===== config.mk =====
export PLATFORM = asap7
export DESIGN_NAME = hada_prim_sched_flat
export DESIGN_NICKNAME = d
export VERILOG_FILES = /design/src/rtl/hada_prim_sched_if.sv /design/src/rtl/hada_prim_sched.sv /design/src/flat_wrapper.sv
export SDC_FILE = /design/constraint.sdc
export NUM_CORES = 1
export LEC_CHECK = 0
export BUFFER_PORTS_ARGS = -buffer_cell BUFx2_ASAP7_75t_R
export CORE_MARGIN = 1.5
export CORE_UTILIZATION = 35
export CORNER = BC
export CTS_BUF_LIST = BUFx16f_ASAP7_75t_R
export DETAILED_ROUTE_END_ITERATION = 10
export GPL_TIMING_DRIVEN = 0
export HOLD_SLACK_MARGIN = 5.0
export SLEW_MARGIN = 40
export SYNTH_ARGS = -nofsm -noshare
export SYNTH_HDL_FRONTEND = slang
export SYNTH_SLANG_ARGS = --single-unit
export TNS_END_PERCENT = 10

===== constraint.sdc =====
# times in ps, capacitances in fF
create_clock -name clk -period 841 [get_ports clk]
set_input_delay 126.15 -clock clk [delete_from_list [all_inputs] [get_ports clk]]
set_output_delay 126.15 -clock clk [all_outputs]
set_load 2 [all_outputs]

===== src/rtl/hada_prim_sched_if.sv =====
// Request/response bundle between the requesters and the shared primitive unit.
interface hada_prim_sched_if #(
  parameter int NREQ = 4,
  parameter int IDW  = $clog2(NREQ)
);
  logic [NREQ-1:0]        req_valid;
  logic [NREQ-1:0]        req_ready;
  logic [NREQ-1:0][1:0]   req_op;
  logic [NREQ-1:0][1:0]   req_width;
  logic [NREQ-1:0]        req_signed;
  logic [NREQ-1:0][63:0]  req_a;
  logic                   rsp_valid;
  logic                   rsp_ready;
  logic [IDW-1:0]         rsp_id;
  logic [63:0]            rsp_data;
  logic                   rsp_err;

  modport master (
    output req_valid, req_op, req_width, req_signed, req_a, rsp_ready,
    input  req_ready, rsp_valid, rsp_id, rsp_data, rsp_err
  );

  modport slave (
    input  req_valid, req_op, req_width, req_signed, req_a, rsp_ready,
    output req_ready, rsp_valid, rsp_id, rsp_data, rsp_err
  );
endinterface


===== src/rtl/hada_prim_sched.sv =====
// Round-robin front end for one shared abs/signum/extend unit.
// IDLE grants combinationally, BUSY computes into the result register,
// HOLD presents the result until the consumer takes it.
module hada_prim_sched #(
  parameter int NREQ = 4,
  parameter int IDW  = $clog2(NREQ)
) (
  input  logic              clk,
  input  logic              rst_n,
  hada_prim_sched_if.slave  bus
);
  typedef enum logic [1:0] {IDLE, BUSY, HOLD} state_t;
  typedef enum logic [1:0] {OP_ABS, OP_SGN, OP_EXT, OP_RSV} op_t;

  typedef struct packed {
    logic [1:0]     op;
    logic [1:0]     width;
    logic           sgn;
    logic [63:0]    a;
    logic [IDW-1:0] id;
  } req_t;

  state_t         state;
  logic [IDW-1:0] rr_ptr;
  logic [IDW-1:0] grant;
  logic           found;
  req_t           cap;

  // Truncate to the selected width, then sign- or zero-extend back to 64.
  function automatic logic [63:0] ext(input logic [63:0] v, input logic [1:0] w,
                                      input logic s);
    case (w)
      2'd0:    ext = {{56{s & v[7]}},  v[7:0]};
      2'd1:    ext = {{48{s & v[15]}}, v[15:0]};
      2'd2:    ext = {{32{s & v[31]}}, v[31:0]};
      default: ext = v;
    endcase
  endfunction

  // Returns {err, data}. Raw results are re-extended so that abs of the
  // most-negative value wraps back to itself at width w.
  function automatic logic [64:0] prim(input req_t r);
    logic [63:0] x;
    logic [63:0] raw;
    logic        neg;
    logic        err;
    x   = ext(r.a, r.width, r.sgn);
    neg = r.sgn & x[63];
    raw = '0;
    err = 1'b0;
    case (op_t'(r.op))
      OP_ABS:  raw = neg ? (64'd0 - x) : x;
      OP_SGN:  raw = neg ? '1 : {63'd0, (x != 64'd0)};
      OP_EXT:  raw = x;
      default: err = 1'b1;
    endcase
    prim = {err, ext(raw, r.width, r.sgn)};
  endfunction

  // First asserted request at or after rr_ptr, searching upward with wrap.
  always_comb begin
    found = 1'b0;
    grant = '0;
    for (int i = 0; i < NREQ; i++) begin
      if (!found && bus.req_valid[(int'(rr_ptr) + i) % NREQ]) begin
        found = 1'b1;
        grant = IDW'((int'(rr_ptr) + i) % NREQ);
      end
    end
  end

  assign bus.req_ready = (rst_n && state == IDLE && found) ? (NREQ'(1) << grant) : '0;

  // Control FSM with registered response outputs.
  always_ff @(posedge clk) begin
    if (!rst_n) begin
      state         <= IDLE;
      rr_ptr        <= '0;
      cap           <= '0;
      bus.rsp_valid <= 1'b0;
      bus.rsp_id    <= '0;
      bus.rsp_data  <= '0;
      bus.rsp_err   <= 1'b0;
    end else begin
      case (state)
        IDLE: if (found) begin
          cap.op    <= bus.req_op[grant];
          cap.width <= bus.req_width[grant];
          cap.sgn   <= bus.req_signed[grant];
          cap.a     <= bus.req_a[grant];
          cap.id    <= grant;
          rr_ptr    <= (grant == IDW'(NREQ - 1)) ? '0 : grant + IDW'(1);
          state     <= BUSY;
        end
        BUSY: begin
          {bus.rsp_err, bus.rsp_data} <= prim(cap);
          bus.rsp_id    <= cap.id;
          bus.rsp_valid <= 1'b1;
          state         <= HOLD;
        end
        HOLD: if (bus.rsp_ready) begin
          bus.rsp_valid <= 1'b0;
          state         <= IDLE;
        end
        default: state <= IDLE;
      endcase
    end
  end
endmodule

===== src/flat_wrapper.sv =====
// flat-port wrapper written by rule: the top's interface ports become plain ports
module hada_prim_sched_flat 
#(
  parameter int NREQ = 4,
  parameter int IDW  = $clog2(NREQ)
)
  (clk, rst_n, bus_req_valid, bus_req_op, bus_req_width, bus_req_signed, bus_req_a, bus_rsp_ready, bus_req_ready, bus_rsp_valid, bus_rsp_id, bus_rsp_data, bus_rsp_err);
  hada_prim_sched_if #(.NREQ(NREQ), .IDW(IDW)) bus_i ();
  input  logic clk;
  input  logic rst_n;
  input wire logic [$bits(bus_i.req_valid)-1:0] bus_req_valid;
  input wire logic [$bits(bus_i.req_op)-1:0] bus_req_op;
  input wire logic [$bits(bus_i.req_width)-1:0] bus_req_width;
  input wire logic [$bits(bus_i.req_signed)-1:0] bus_req_signed;
  input wire logic [$bits(bus_i.req_a)-1:0] bus_req_a;
  input wire logic [$bits(bus_i.rsp_ready)-1:0] bus_rsp_ready;
  output wire logic [$bits(bus_i.req_ready)-1:0] bus_req_ready;
  output wire logic [$bits(bus_i.rsp_valid)-1:0] bus_rsp_valid;
  output wire logic [$bits(bus_i.rsp_id)-1:0] bus_rsp_id;
  output wire logic [$bits(bus_i.rsp_data)-1:0] bus_rsp_data;
  output wire logic [$bits(bus_i.rsp_err)-1:0] bus_rsp_err;
  assign bus_i.req_valid = bus_req_valid;
  assign bus_i.req_op = bus_req_op;
  assign bus_i.req_width = bus_req_width;
  assign bus_i.req_signed = bus_req_signed;
  assign bus_i.req_a = bus_req_a;
  assign bus_i.rsp_ready = bus_rsp_ready;
  assign bus_req_ready = bus_i.req_ready;
  assign bus_rsp_valid = bus_i.rsp_valid;
  assign bus_rsp_id = bus_i.rsp_id;
  assign bus_rsp_data = bus_i.rsp_data;
  assign bus_rsp_err = bus_i.rsp_err;
  hada_prim_sched #(.NREQ(NREQ), .IDW(IDW)) u_core (.clk(clk), .rst_n(rst_n), .bus(bus_i));
endmodule

==> results of run 1 <==
report_power, final:
| group | total (mW) | leakage (nW) | switching (mW) | internal [mW] |
|---|---|---|---|---|
| registers | 0.363 | 23.1 | 0.0417 | 0.322 |
| clock network | 0.314 | 6.18 | 0.122 | 0.192 |
| logic | 0.615 | 102 | 0.310 | 0.305 |
| total | 1.29 | 132 | 0.474 | 0.818 |
kinds of logic (layout without fill, tap and decap cells):
family | Yosys count | after routing | share of synthesized area, %
simple gates | 370 | 370 | 20.9
compound gates | 622 | 622 | 43.7
xor+xnor | 17 | 17 | 1.65
buf+inv | 224 | 608 | 8.52
flops | 143 | 143 | 25.3
synthesized netlist by cell type, types with 15 or more instances:
library cell,instances,area (sq um)
AND3x1,47,4.11
OA211x2,125,14.6
BUFx2,127,9.26
AO32x1,15,1.75
OAI21x1,42,4.90
OR3x1,23,2.01
AO222x2,69,12.1
NOR2x1,21,1.84
NAND2x1,111,9.71
DFFHQNx1,143,41.7
AO21x1,201,17.6
AND2x2,102,8.92
AOI21x1,19,2.22
AND4x1,27,2.76
INVx1,89,3.89
OA21x2,110,11.2
layer usage:
layer	part of all wire, %	GRT usage [%]	vias to the layer above
M1	-	-	5879
M2	38	25.3	8183
M3	43	20.7	1270
M4	15	6.25	217
M5	3.5	2.77	5
M6	0.14	0	0
M7	0	0	-
flip-flops by register name, summed over array words and instances, names as in the netlist:
| signal | flops |
|---|---|
| u_core.bus.rsp_valid | 1 |
| u_core.state | 2 |
| u_core.bus.rsp_id | 2 |
| u_core.bus.rsp_err | 1 |
| u_core.cap | 71 |
| u_core.rr_ptr | 2 |
| u_core.bus.rsp_data | 64 |
area by class of cell:
type | count | area, sq um | area share [%]
clock buffer | 17 | 5.45 | 2.70
timing repair buffer | 354 | 25.8 | 12.8
multi-input combinational | 1009 | 109 | 54.1
tap | 158 | 4.61 | 2.28
inverter | 89 | 3.89 | 1.93
sequential | 143 | 41.7 | 20.7
buffer | 135 | 10.1 | 5.03
clock inverter | 13 | 0.948 | 0.470
worst max-delay path: stages:
cell	delay, ps
BUFx2	13
INVx1	9
AO21x1	16
AO32x1	25
AO21x1	17
BUFx2	23
BUFx2	27
AND3x1	17
BUFx2	15
worst min-delay path by stage:
stage                                      endpoint  slack (ps)                            startpoint
2_1_floorplan  u_core.bus.rsp_data[25]$_SDFFE_PN0P_          39  u_core.bus.rsp_data[25]$_SDFFE_PN0P_
3_3_place_gp   u_core.bus.rsp_data[41]$_SDFFE_PN0P_          43  u_core.bus.rsp_data[41]$_SDFFE_PN0P_
3_5_place_dp   u_core.bus.rsp_data[42]$_SDFFE_PN0P_          42  u_core.bus.rsp_data[42]$_SDFFE_PN0P_
4_1_cts        u_core.bus.rsp_data[41]$_SDFFE_PN0P_          43  u_core.bus.rsp_data[41]$_SDFFE_PN0P_
5_1_grt        u_core.bus.rsp_data[42]$_SDFFE_PN0P_          44  u_core.bus.rsp_data[42]$_SDFFE_PN0P_
6_report       u_core.bus.rsp_data[42]$_SDFFE_PN0P_          43  u_core.bus.rsp_data[42]$_SDFFE_PN0P_
per-stage QoR:
stage | hold slack [ps] | total power [mW] | utilization [%] | cell area (sq um) | setup slack (ps)
floorplan | 39.1 | 0.855 | - | 165 | 464
global placement | 42.8 | 0.979 | 42.3 | 195 | 423
detailed placement | 42.4 | 0.982 | 42.3 | 195 | 421
CTS | 43.1 | 1.29 | 43.7 | 202 | 421
global route | 44.2 | 1.33 | 43.7 | 202 | 414
finish | 42.9 | 1.29 | 43.7 | 202 | 422
==> impl_metrics.env, run 1 <==
export IMPL_status="finished, final reports clean"
export IMPL_worstPathMaxFanout=10
export IMPL_final_cell_mix="481 x BUFx2, 201 x AO21x1, 143 x DFFHQNx1"
export IMPL_start_util_pct=35.7
export IMPL_tightestPinTransition_ps=80.1
export IMPL_h_tree_depth=4
export IMPL_clock_sinks=143
export IMPL_dp_cells=1888
export IMPL_path_class="in2out"
export IMPL_reg2reg_slack_ps=491
export IMPL_wl_m3_um=2560
export IMPL_ys_seq_area_share_pct=25.3
export IMPL_io_pins=355
export IMPL_crit_end="bus_req_ready[2]"
export IMPL_die_area_sq_um=610
export IMPL_fmax_ghz=2.38
export IMPL_synthFlopType="DFFHQNx1"
export IMPL_rsz0062_at_grt="no"
export IMPL_period_share_pct=49.9
export IMPL_grt_pass1_wl_um=8540
export IMPL_insertion_delay_ps=49
export IMPL_synthesis_instances=1376
export IMPL_slew_headroom_pct=75.0
export IMPL_ys_warn_count=1
export IMPL_max_clock_path_buffers=2
export IMPL_worstReg2RegStart="u_core.cap[2]$_SDFFE_PN0P_"
export IMPL_numPortBuffers=354
export IMPL_p_per_area_nw_per_um2=6410
export IMPL_drt_pass1_iter_count=4
export IMPL_num_rows=79
export IMPL_crit_path_start_kind="primary input"
export IMPL_n_antenna_cell=0
export IMPL_place_gp_congestion=0.628
export IMPL_slew_violations=0
export IMPL_cts_tree="built"
export IMPL_drc=0
export IMPL_async_flop_share_pct=0
export IMPL_ctsHoldBuffers=0
export IMPL_setup_violations=0
export IMPL_hold_depth=1
export IMPL_post_cts_resize_count=0
export IMPL_rr_endpoint="u_core.bus.rsp_data[41]$_SDFFE_PN0P_"
export IMPL_cp_startpoint="bus_req_valid[1]"
export IMPL_nFillCells=2424
export IMPL_cts_root_buf="BUFx16f"
export IMPL_die_x_um=24.7
export IMPL_vias_per_cell=8.11
export IMPL_irDropWorstVdd_mv=2.33
export IMPL_arrival_ps=293
export IMPL_via_count=15554
export IMPL_endpoint_kind="primary output"
export IMPL_r2r_cells=11
export IMPL_hpwl_um=4970
export IMPL_totalWireLength_um=5920
export IMPL_synth_distinct_cells=44
export IMPL_fp_dieH_um=24.7
export IMPL_final_common_cell="BUFx2"
export IMPL_cts_buffers=17
export IMPL_grt_pass1_vias=13927
export IMPL_hold_viol=0
export IMPL_grtUsageTotal_pct=11.2
export IMPL_drtIter0Drc=348
export IMPL_p_leak_nw=132
export IMPL_synth_seq_cells=143
export IMPL_hp_class="reg2reg"
export IMPL_grt_max_degree=17
export IMPL_cap_viol_max_count=0
export IMPL_syn_cell_area_sq_um=165
export IMPL_required_ps=715
export IMPL_ant_nets=0
export IMPL_coreArea_sq_um=462
export IMPL_gr_total_overflow=0
export IMPL_cts_setup_buffers=0
export IMPL_path_clk_slew_ps=10
export IMPL_syn_nets=1659
export IMPL_post_route_min_period_ps=419
export IMPL_drt_m2_wl_um=2270
export IMPL_detail_route_wl_per_cell_um=3.09
export IMPL_avgSynthCellArea_sq_um=0.120
export IMPL_nets=2032
export IMPL_final_cell_count_no_fill=1918
export IMPL_syn2layout_area_growth_pct=22.3
export IMPL_tns_ps=0
export IMPL_clock_skew_ps=5.01
export IMPL_m4_length_um=861
export IMPL_drive_gt1_share_pct=55.3
Note: power is estimated with default switching activity, not from simulation.
==> run 2, diff against run 1 <==
ABC_AREA = 1   (was unset)
clock period = 371 ps   (was 841 ps; I/O delays follow)
==> impl_metrics.env, run 2 <==
export IMPL_synthesis_instances=1950
export IMPL_syn_cell_area_sq_um=205
export IMPL_tightestPinTransition_ps=72.2
export IMPL_cts_tree="built"
export IMPL_slew_violations=0
export IMPL_final_cell_mix="484 x BUFx2, 229 x AND3x1, 221 x NOR2x1"
export IMPL_path_class="reg2out"
export IMPL_slowest_delay_ps=39
export IMPL_clock_skew_ps=6.31
export IMPL_hold_depth=4
export IMPL_hpwl_um=5760
export IMPL_hp_class="in2reg"
export IMPL_largest_register="u_core.cap"
export IMPL_gr_total_overflow=0
export IMPL_tns_ps=0
export IMPL_cts_buffers=17
export IMPL_vias_per_cell=7.20
export IMPL_fp_dieH_um=27.2
export IMPL_via_count=18195
export IMPL_r2r_cells=18
export IMPL_worstPathMaxFanout=10
export IMPL_drt_pass1_iter_count=4
export IMPL_syn2layout_area_growth_pct=20.0
export IMPL_ys_seq_area_share_pct=20.4
export IMPL_final_common_cell="BUFx2"
export IMPL_status="finished, final reports clean"
export IMPL_yosysTopAreaCell="DFFHQNx1"
export IMPL_cap_viol_max_count=0
export IMPL_grt_pass1_wl_um=9700
export IMPL_max_clock_path_buffers=2
export IMPL_fmax_ghz=2.72
export IMPL_synth_most_common_cell="AND3x1"
export IMPL_synth_distinct_cells=33
export IMPL_detail_route_wl_per_cell_um=2.63
export IMPL_die_x_um=27.2
export IMPL_insertion_delay_ps=50
export IMPL_irDropWorstVdd_mv=7.18
export IMPL_async_flop_share_pct=0
export IMPL_place_gp_congestion=0.593
export IMPL_post_route_min_period_ps=368
export IMPL_endpoint_kind="primary output"
export IMPL_slew_headroom_pct=77.4
export IMPL_clock_sinks=143
export IMPL_avgSynthCellArea_sq_um=0.105
export IMPL_arrival_ps=312
export IMPL_synth_top_area_share_pct=20.4
export IMPL_p_per_area_nw_per_um2=29500
export IMPL_p_leak_nw=167
export IMPL_crit_path_top_delay_cell="DFFHQNx1"
export IMPL_numPortBuffers=354
export IMPL_top_regs="u_core.cap: 71 flops, u_core.bus.rsp_data: 64 flops"
export IMPL_largest_reg_flops=71
export IMPL_synth_seq_cells=143
export IMPL_h_tree_depth=4
export IMPL_hold_viol=0
export IMPL_grtUsageTotal_pct=10.6
export IMPL_drtIter0Drc=263
export IMPL_synthFlopType="DFFHQNx1"
export IMPL_path_clk_slew_ps=11
export IMPL_crit_top_cell="BUFx6f"
export IMPL_nFillCells=3149
export IMPL_io_pins=355
export IMPL_drive_gt1_share_pct=39.7
export IMPL_syn_nets=2233
export IMPL_synth_area_leaders="DFFHQNx1 20%, AND3x1 9.8%, NOR2x1 9.5%, AOI21x1 9.2%, OA21x2 8.6%"
export IMPL_setup_violations=0
export IMPL_rsz0062_at_grt="yes"
export IMPL_drc=0
export IMPL_regArea_sq_um=41.7
export IMPL_ant_nets=0
export IMPL_start_util_pct=35.3
export IMPL_crit_chain="BUFx6f -> XNOR2x2 -> INVx2 -> NAND2x1 -> OA21x2 -> NAND2x1 -> INVx1 -> OR4x1 -> BUFx6f -> NAND2x2 -> INVx3 -> BUFx6f -> AND3x1 -> BUFx2"
export IMPL_totalWireLength_um=6650
export IMPL_ys_warn_count=1
export IMPL_required_ps=315
export IMPL_multi_input_comb_area_sq_um=143
export IMPL_yosys_top_cells_count="229 x AND3x1, 222 x NOR2x1, 194 x INVx1"
export IMPL_num_rows=89
export IMPL_period_share_pct=99.1
export IMPL_n_antenna_cell=0
export IMPL_coreArea_sq_um=580
export IMPL_die_area_sq_um=738
export IMPL_crit_path_start_kind="flip-flop"
export IMPL_cts_root_buf="BUFx16f"
export IMPL_whs_ps=29.9
export IMPL_nets=2620
export IMPL_grt_max_degree=20
export IMPL_grt_pass1_vias=16738
==> run 2: changes by cell type after synthesis, sizes merged, moves of 58 or more <==
cell and change:
OA211 -119, NOR2 +205, OAI21 +58, AND3 +178, INV +107, AO222 -69
OA21 +62, AOI21 +143
==> run 2: timing repair <==
action | in CTS | in global routing
pin swaps | 3 | 6
setup endpoints to repair | 72 | 36
cloned | 0 | 0
setup buffers | 6 | 11
gates resized for setup | 23 | 6
hold buffers | 0 | 0
==> run 2: through the flow <==
step	area [sq um]	instances	power [mW]	utilization, %	worst slack (ps)
4_1_cts	244	2517	7.20	42.1	0.228
6_report	245	2528	7.24	42.3	3.36
5_1_grt	245	2528	7.50	42.3	-5.36
2_1_floorplan	205	1950	5.54	-	34.3
3_3_place_gp	236	2482	6.30	40.6	-22.5
3_5_place_dp	236	2482	6.33	40.6	-25.8
==> run 2: cell families (layout without fill, tap and decap cells) <==
family / Yosys count / count (layout) / share of synthesized area (%)
buf+inv: 346 / 746 / 9.77
simple gates: 817 / 817 / 36.3
xor+xnor: 3 / 3 / 0.235
flops: 143 / 143 / 20.4
compound gates: 641 / 641 / 33.3
==> run 2: cell type report <==
type	instances	share of cell area, %
Buffer	147	4.69
Clock buffer	20	2.61
Clock inverter	12	0.624
Inverter	196	3.56
Multi-Input combinational cell	1461	58.3
Sequential cell	143	17.0
Tap cell	178	2.11
Timing Repair Buffer	371	11.1
==> run 2: critical path, delay by kind of cell, from the launching register on <==
| kind | cells | cell delay [ps] |
|---|---|---|
| compound gates | 1 | 18 |
| xor+xnor | 1 | 28 |
| buf+inv | 7 | 97 |
| flops | 1 | 39 |
| simple gates | 5 | 73 |
==> run 2: worst paths after layout <==
path	startpoint	end	slack, ps
setup / recovery	u_core.rr_ptr[0]$_SDFFE_PN0P_	bus_req_ready[1]	3
hold / removal	bus_req_a[95]	u_core.cap[33]$_SDFFE_PN0P_	30
setup reg to reg	u_core.cap[66]$_SDFFE_PN0P_	u_core.bus.rsp_data[56]$_SDFFE_PN0P_	9
hold reg to reg	u_core.bus.rsp_id[1]$_SDFFE_PN0P_	u_core.bus.rsp_id[1]$_SDFFE_PN0P_	36
==> run 2: power by group <==
part           total (mW)  internal (mW)  switching (mW)  leakage [nW]
sequential           1.09          0.944           0.150          23.2
clock               0.818          0.512           0.305          7.38
combinational        5.32           2.29            3.04           136
total                7.24           3.75            3.49           167
==> run 2: per-layer routing <==
metal | wire length, um | GRT usage (%) | vias to the layer above | share of wire [%]
M5 | 289 | 3.15 | 4 | 4.3
M4 | 755 | 4.46 | 224 | 11
M6 | 4 | 0 | 0 | 0.060
M7 | 0 | 0 | - | 0
M1 | - | - | 7253 | -
M3 | 3040 | 20.6 | 1111 | 46
M2 | 2560 | 23.7 | 9603 | 39
==> run 3, diff against run 2 <==
CORE_ASPECT_RATIO = 1.1   (was unset)
MAX_ROUTING_LAYER = M5   (was unset)
==> impl_metrics.env, run 3 (synthesis gave the netlist of run 2 again) <==
export IMPL_p_leak_nw=166
export IMPL_slew_headroom_pct=77.5
export IMPL_place_gp_congestion=0.678
export IMPL_reg2reg_slack_ps=10
export IMPL_grt_max_degree=20
export IMPL_cap_viol_max_count=0
export IMPL_multi_input_comb_area_sq_um=143
export IMPL_n_antenna_cell=0
export IMPL_dp_cells=2490
export IMPL_switching_share_pct=48.3
export IMPL_regArea_sq_um=41.7
export IMPL_totalWireLength_um=6540
export IMPL_vias_per_cell=6.99
export IMPL_fp_dieH_um=28.4
export IMPL_worstPathMaxFanout=10
export IMPL_drive_gt1_share_pct=39.7
export IMPL_clock_skew_ps=5.04
export IMPL_p_per_area_nw_per_um2=29400
export IMPL_worstReg2RegStart="u_core.cap[68]$_SDFFE_PN0P_"
export IMPL_numPortBuffers=354
export IMPL_slew_violations=0
export IMPL_io_pins=355
export IMPL_fmax_ghz=2.77
export IMPL_ctsHoldBuffers=0
export IMPL_die_x_um=26.0
export IMPL_drt_pass1_iter_count=4
export IMPL_min_to="u_core.cap[8]$_SDFFE_PN0P_"
export IMPL_crit_family="simple AND/OR/NAND/NOR gates"
export IMPL_syn2layout_area_growth_pct=19.8
export IMPL_grt_pass1_vias=16516
export IMPL_via_count=17727
export IMPL_hpwl_um=5710
export IMPL_period_share_pct=97.3
export IMPL_hold_viol=0
export IMPL_final_common_cell="BUFx2"
export IMPL_cts_root_buf="BUFx16f"
export IMPL_grtUsageTotal_pct=13.5
export IMPL_path_class="reg2reg"
export IMPL_whs_ps=31.6
export IMPL_pwr_share_comb_pct=74.1
export IMPL_tightestPinTransition_ps=72.1
export IMPL_p_switching_mw=3.48
export IMPL_drc=0
export IMPL_rr_endpoint="u_core.bus.rsp_data[60]$_SDFFE_PN0P_"
export IMPL_required_ps=407
export IMPL_crit_top_cell="NOR2x1"
export IMPL_path_clk_slew_ps=10
export IMPL_crit_path_start_kind="flip-flop"
export IMPL_largest_register="u_core.cap"
export IMPL_clock_sinks=143
export IMPL_slowest_delay_ps=36
export IMPL_h_tree_depth=4
export IMPL_cp_num_buf_inv=6
export IMPL_hp_class="in2reg"
export IMPL_cts_tree="built"
export IMPL_drtIter0Drc=261
export IMPL_nFillCells=3210
export IMPL_num_rows=93
export IMPL_ant_nets=0
export IMPL_nets=2619
export IMPL_rsz0062_at_grt="yes"
export IMPL_final_cell_count_no_fill=2535
export IMPL_cts_buffers=17
export IMPL_gr_total_overflow=0
export IMPL_top_regs="u_core.cap: 71 flops, u_core.bus.rsp_data: 64 flops"
export IMPL_detail_route_wl_per_cell_um=2.58
export IMPL_max_clock_path_buffers=2
export IMPL_start_util_pct=35.4
export IMPL_endpoint_kind="flip-flop"
export IMPL_irDropWorstVdd_mv=8.19
export IMPL_post_route_min_period_ps=361
export IMPL_hold_depth=4
export IMPL_coreArea_sq_um=578
export IMPL_insertion_delay_ps=49
export IMPL_power_share_clock_pct=10.7
export IMPL_hp_start="bus_req_a[6]"
export IMPL_status="finished, final reports clean"
export IMPL_crit_path_top_delay_cell="DFFHQNx1"
export IMPL_seq_power_share_pct=15.1
export IMPL_r2r_cells=18
export IMPL_p_int_mw=3.72
export IMPL_final_cell_mix="484 x BUFx2, 229 x AND3x1, 219 x NOR2x1"
export IMPL_grt_pass1_wl_um=9500
export IMPL_crit_chain="BUFx4f -> BUFx4f -> BUFx3 -> BUFx2 -> NOR2x1 -> INVx1 -> NAND2x1 -> NOR2x1 -> INVx1 -> NOR2x1 -> NAND2x1 -> NOR2x1 -> NAND3x1 -> OAI21x1 -> AND2x2 -> NOR2x1 -> OAI21x1 -> AOI21x1"
export IMPL_die_area_sq_um=739
export IMPL_setup_violations=0
export IMPL_largest_reg_flops=71
export IMPL_arrival_ps=397
## run 3: changes by cell type in the layout (fill, tap and decap cells not counted)
cell | previous run | this run
NOR2x2 | 5 | 7
BUFx16f | 20 | 18
CKINVDCx5p33 | 2 | 1
NOR2x1 | 221 | 219
INVx5 | 2 | 5
BUFx6f | 8 | 7
## run 3: how the worst max path moves through the flow
stage                                             start                                    to  slack (ps)  cells past startpoint
final                       u_core.cap[68]$_SDFFE_PN0P_  u_core.bus.rsp_data[60]$_SDFFE_PN0P_          10                     18
after global placement       u_core.cap[9]$_SDFFE_PN0P_  u_core.bus.rsp_data[44]$_SDFFE_PN0P_         -25                     17
after detailed placement     u_core.cap[9]$_SDFFE_PN0P_  u_core.bus.rsp_data[59]$_SDFFE_PN0P_         -26                     17
after floorplan           u_core.rr_ptr[0]$_SDFFE_PN0P_                      bus_req_ready[0]          34                     14
after global routing      u_core.rr_ptr[0]$_SDFFE_PN0P_                      bus_req_ready[1]        -0.2                     15
after CTS                 u_core.rr_ptr[0]$_SDFFE_PN0P_                      bus_req_ready[1]         0.4                     15
## run 3: layer usage
layer	vias to the layer above	global-route usage (%)	wire [um]	share of wire (%)
M3	1025	20.9	3060	47
M7	-	-	0	0
M5	0	3.01	273	4.2
M2	9240	22.9	2530	39
M1	7251	-	-	-
M6	0	-	0	0
M4	211	3.88	676	10
## run 3: worst register-to-register path, stage delays in order, from the launching register on
cell,delay (ps)
DFFHQNx1,36
BUFx4f,18
BUFx4f,22
BUFx3,26
BUFx2,32
NOR2x1,17
INVx1,9
NAND2x1,17
NOR2x1,14
INVx1,17
NOR2x1,12
NAND2x1,11
NOR2x1,23
NAND3x1,34
OAI21x1,15
AND2x2,21
NOR2x1,9
OAI21x1,9
AOI21x1,10
## run 3: area by class of cell
class,instances,share of cell area (%)
Buffer,147,4.70
Clock buffer,18,2.36
Clock inverter,14,0.619
Inverter,196,3.57
Multi-Input combinational cell,1461,58.4
Sequential cell,143,17.0
Tap cell,186,2.21
Timing Repair Buffer,370,11.1
## run 3: timing repair
item	CTS	global route
setup buffers	8	8
endpoints found under the setup margin	59	36
pin swaps	3	5
resized for setup	25	6
## run 3: power by group through the flow
stage / clock, mW / combinational (mW) / sequential [mW]
floorplan: 0 / 4.47 / 1.07
global placement: 0 / 5.19 / 1.10
detailed placement: 0 / 5.21 / 1.11
CTS: 0.778 / 5.29 / 1.09
global route: 0.795 / 5.56 / 1.10
finish: 0.772 / 5.33 / 1.09
## run 3: stage by stage
| step | cell area (sq um) | util (%) | power, mW | TNS, ps | worst slack [ps] |
|---|---|---|---|---|---|
| after global placement | 236 | 40.8 | 6.29 | -785 | -24.8 |
| after global routing | 245 | 42.4 | 7.46 | -0.245 | -0.245 |
| after detailed placement | 236 | 40.8 | 6.32 | -884 | -26.5 |
| final | 245 | 42.4 | 7.19 | 0 | 10.2 |
| after CTS | 244 | 42.3 | 7.15 | 0 | 0.444 |
| after floorplan | 205 | - | 5.54 | 0 | 34.3 |
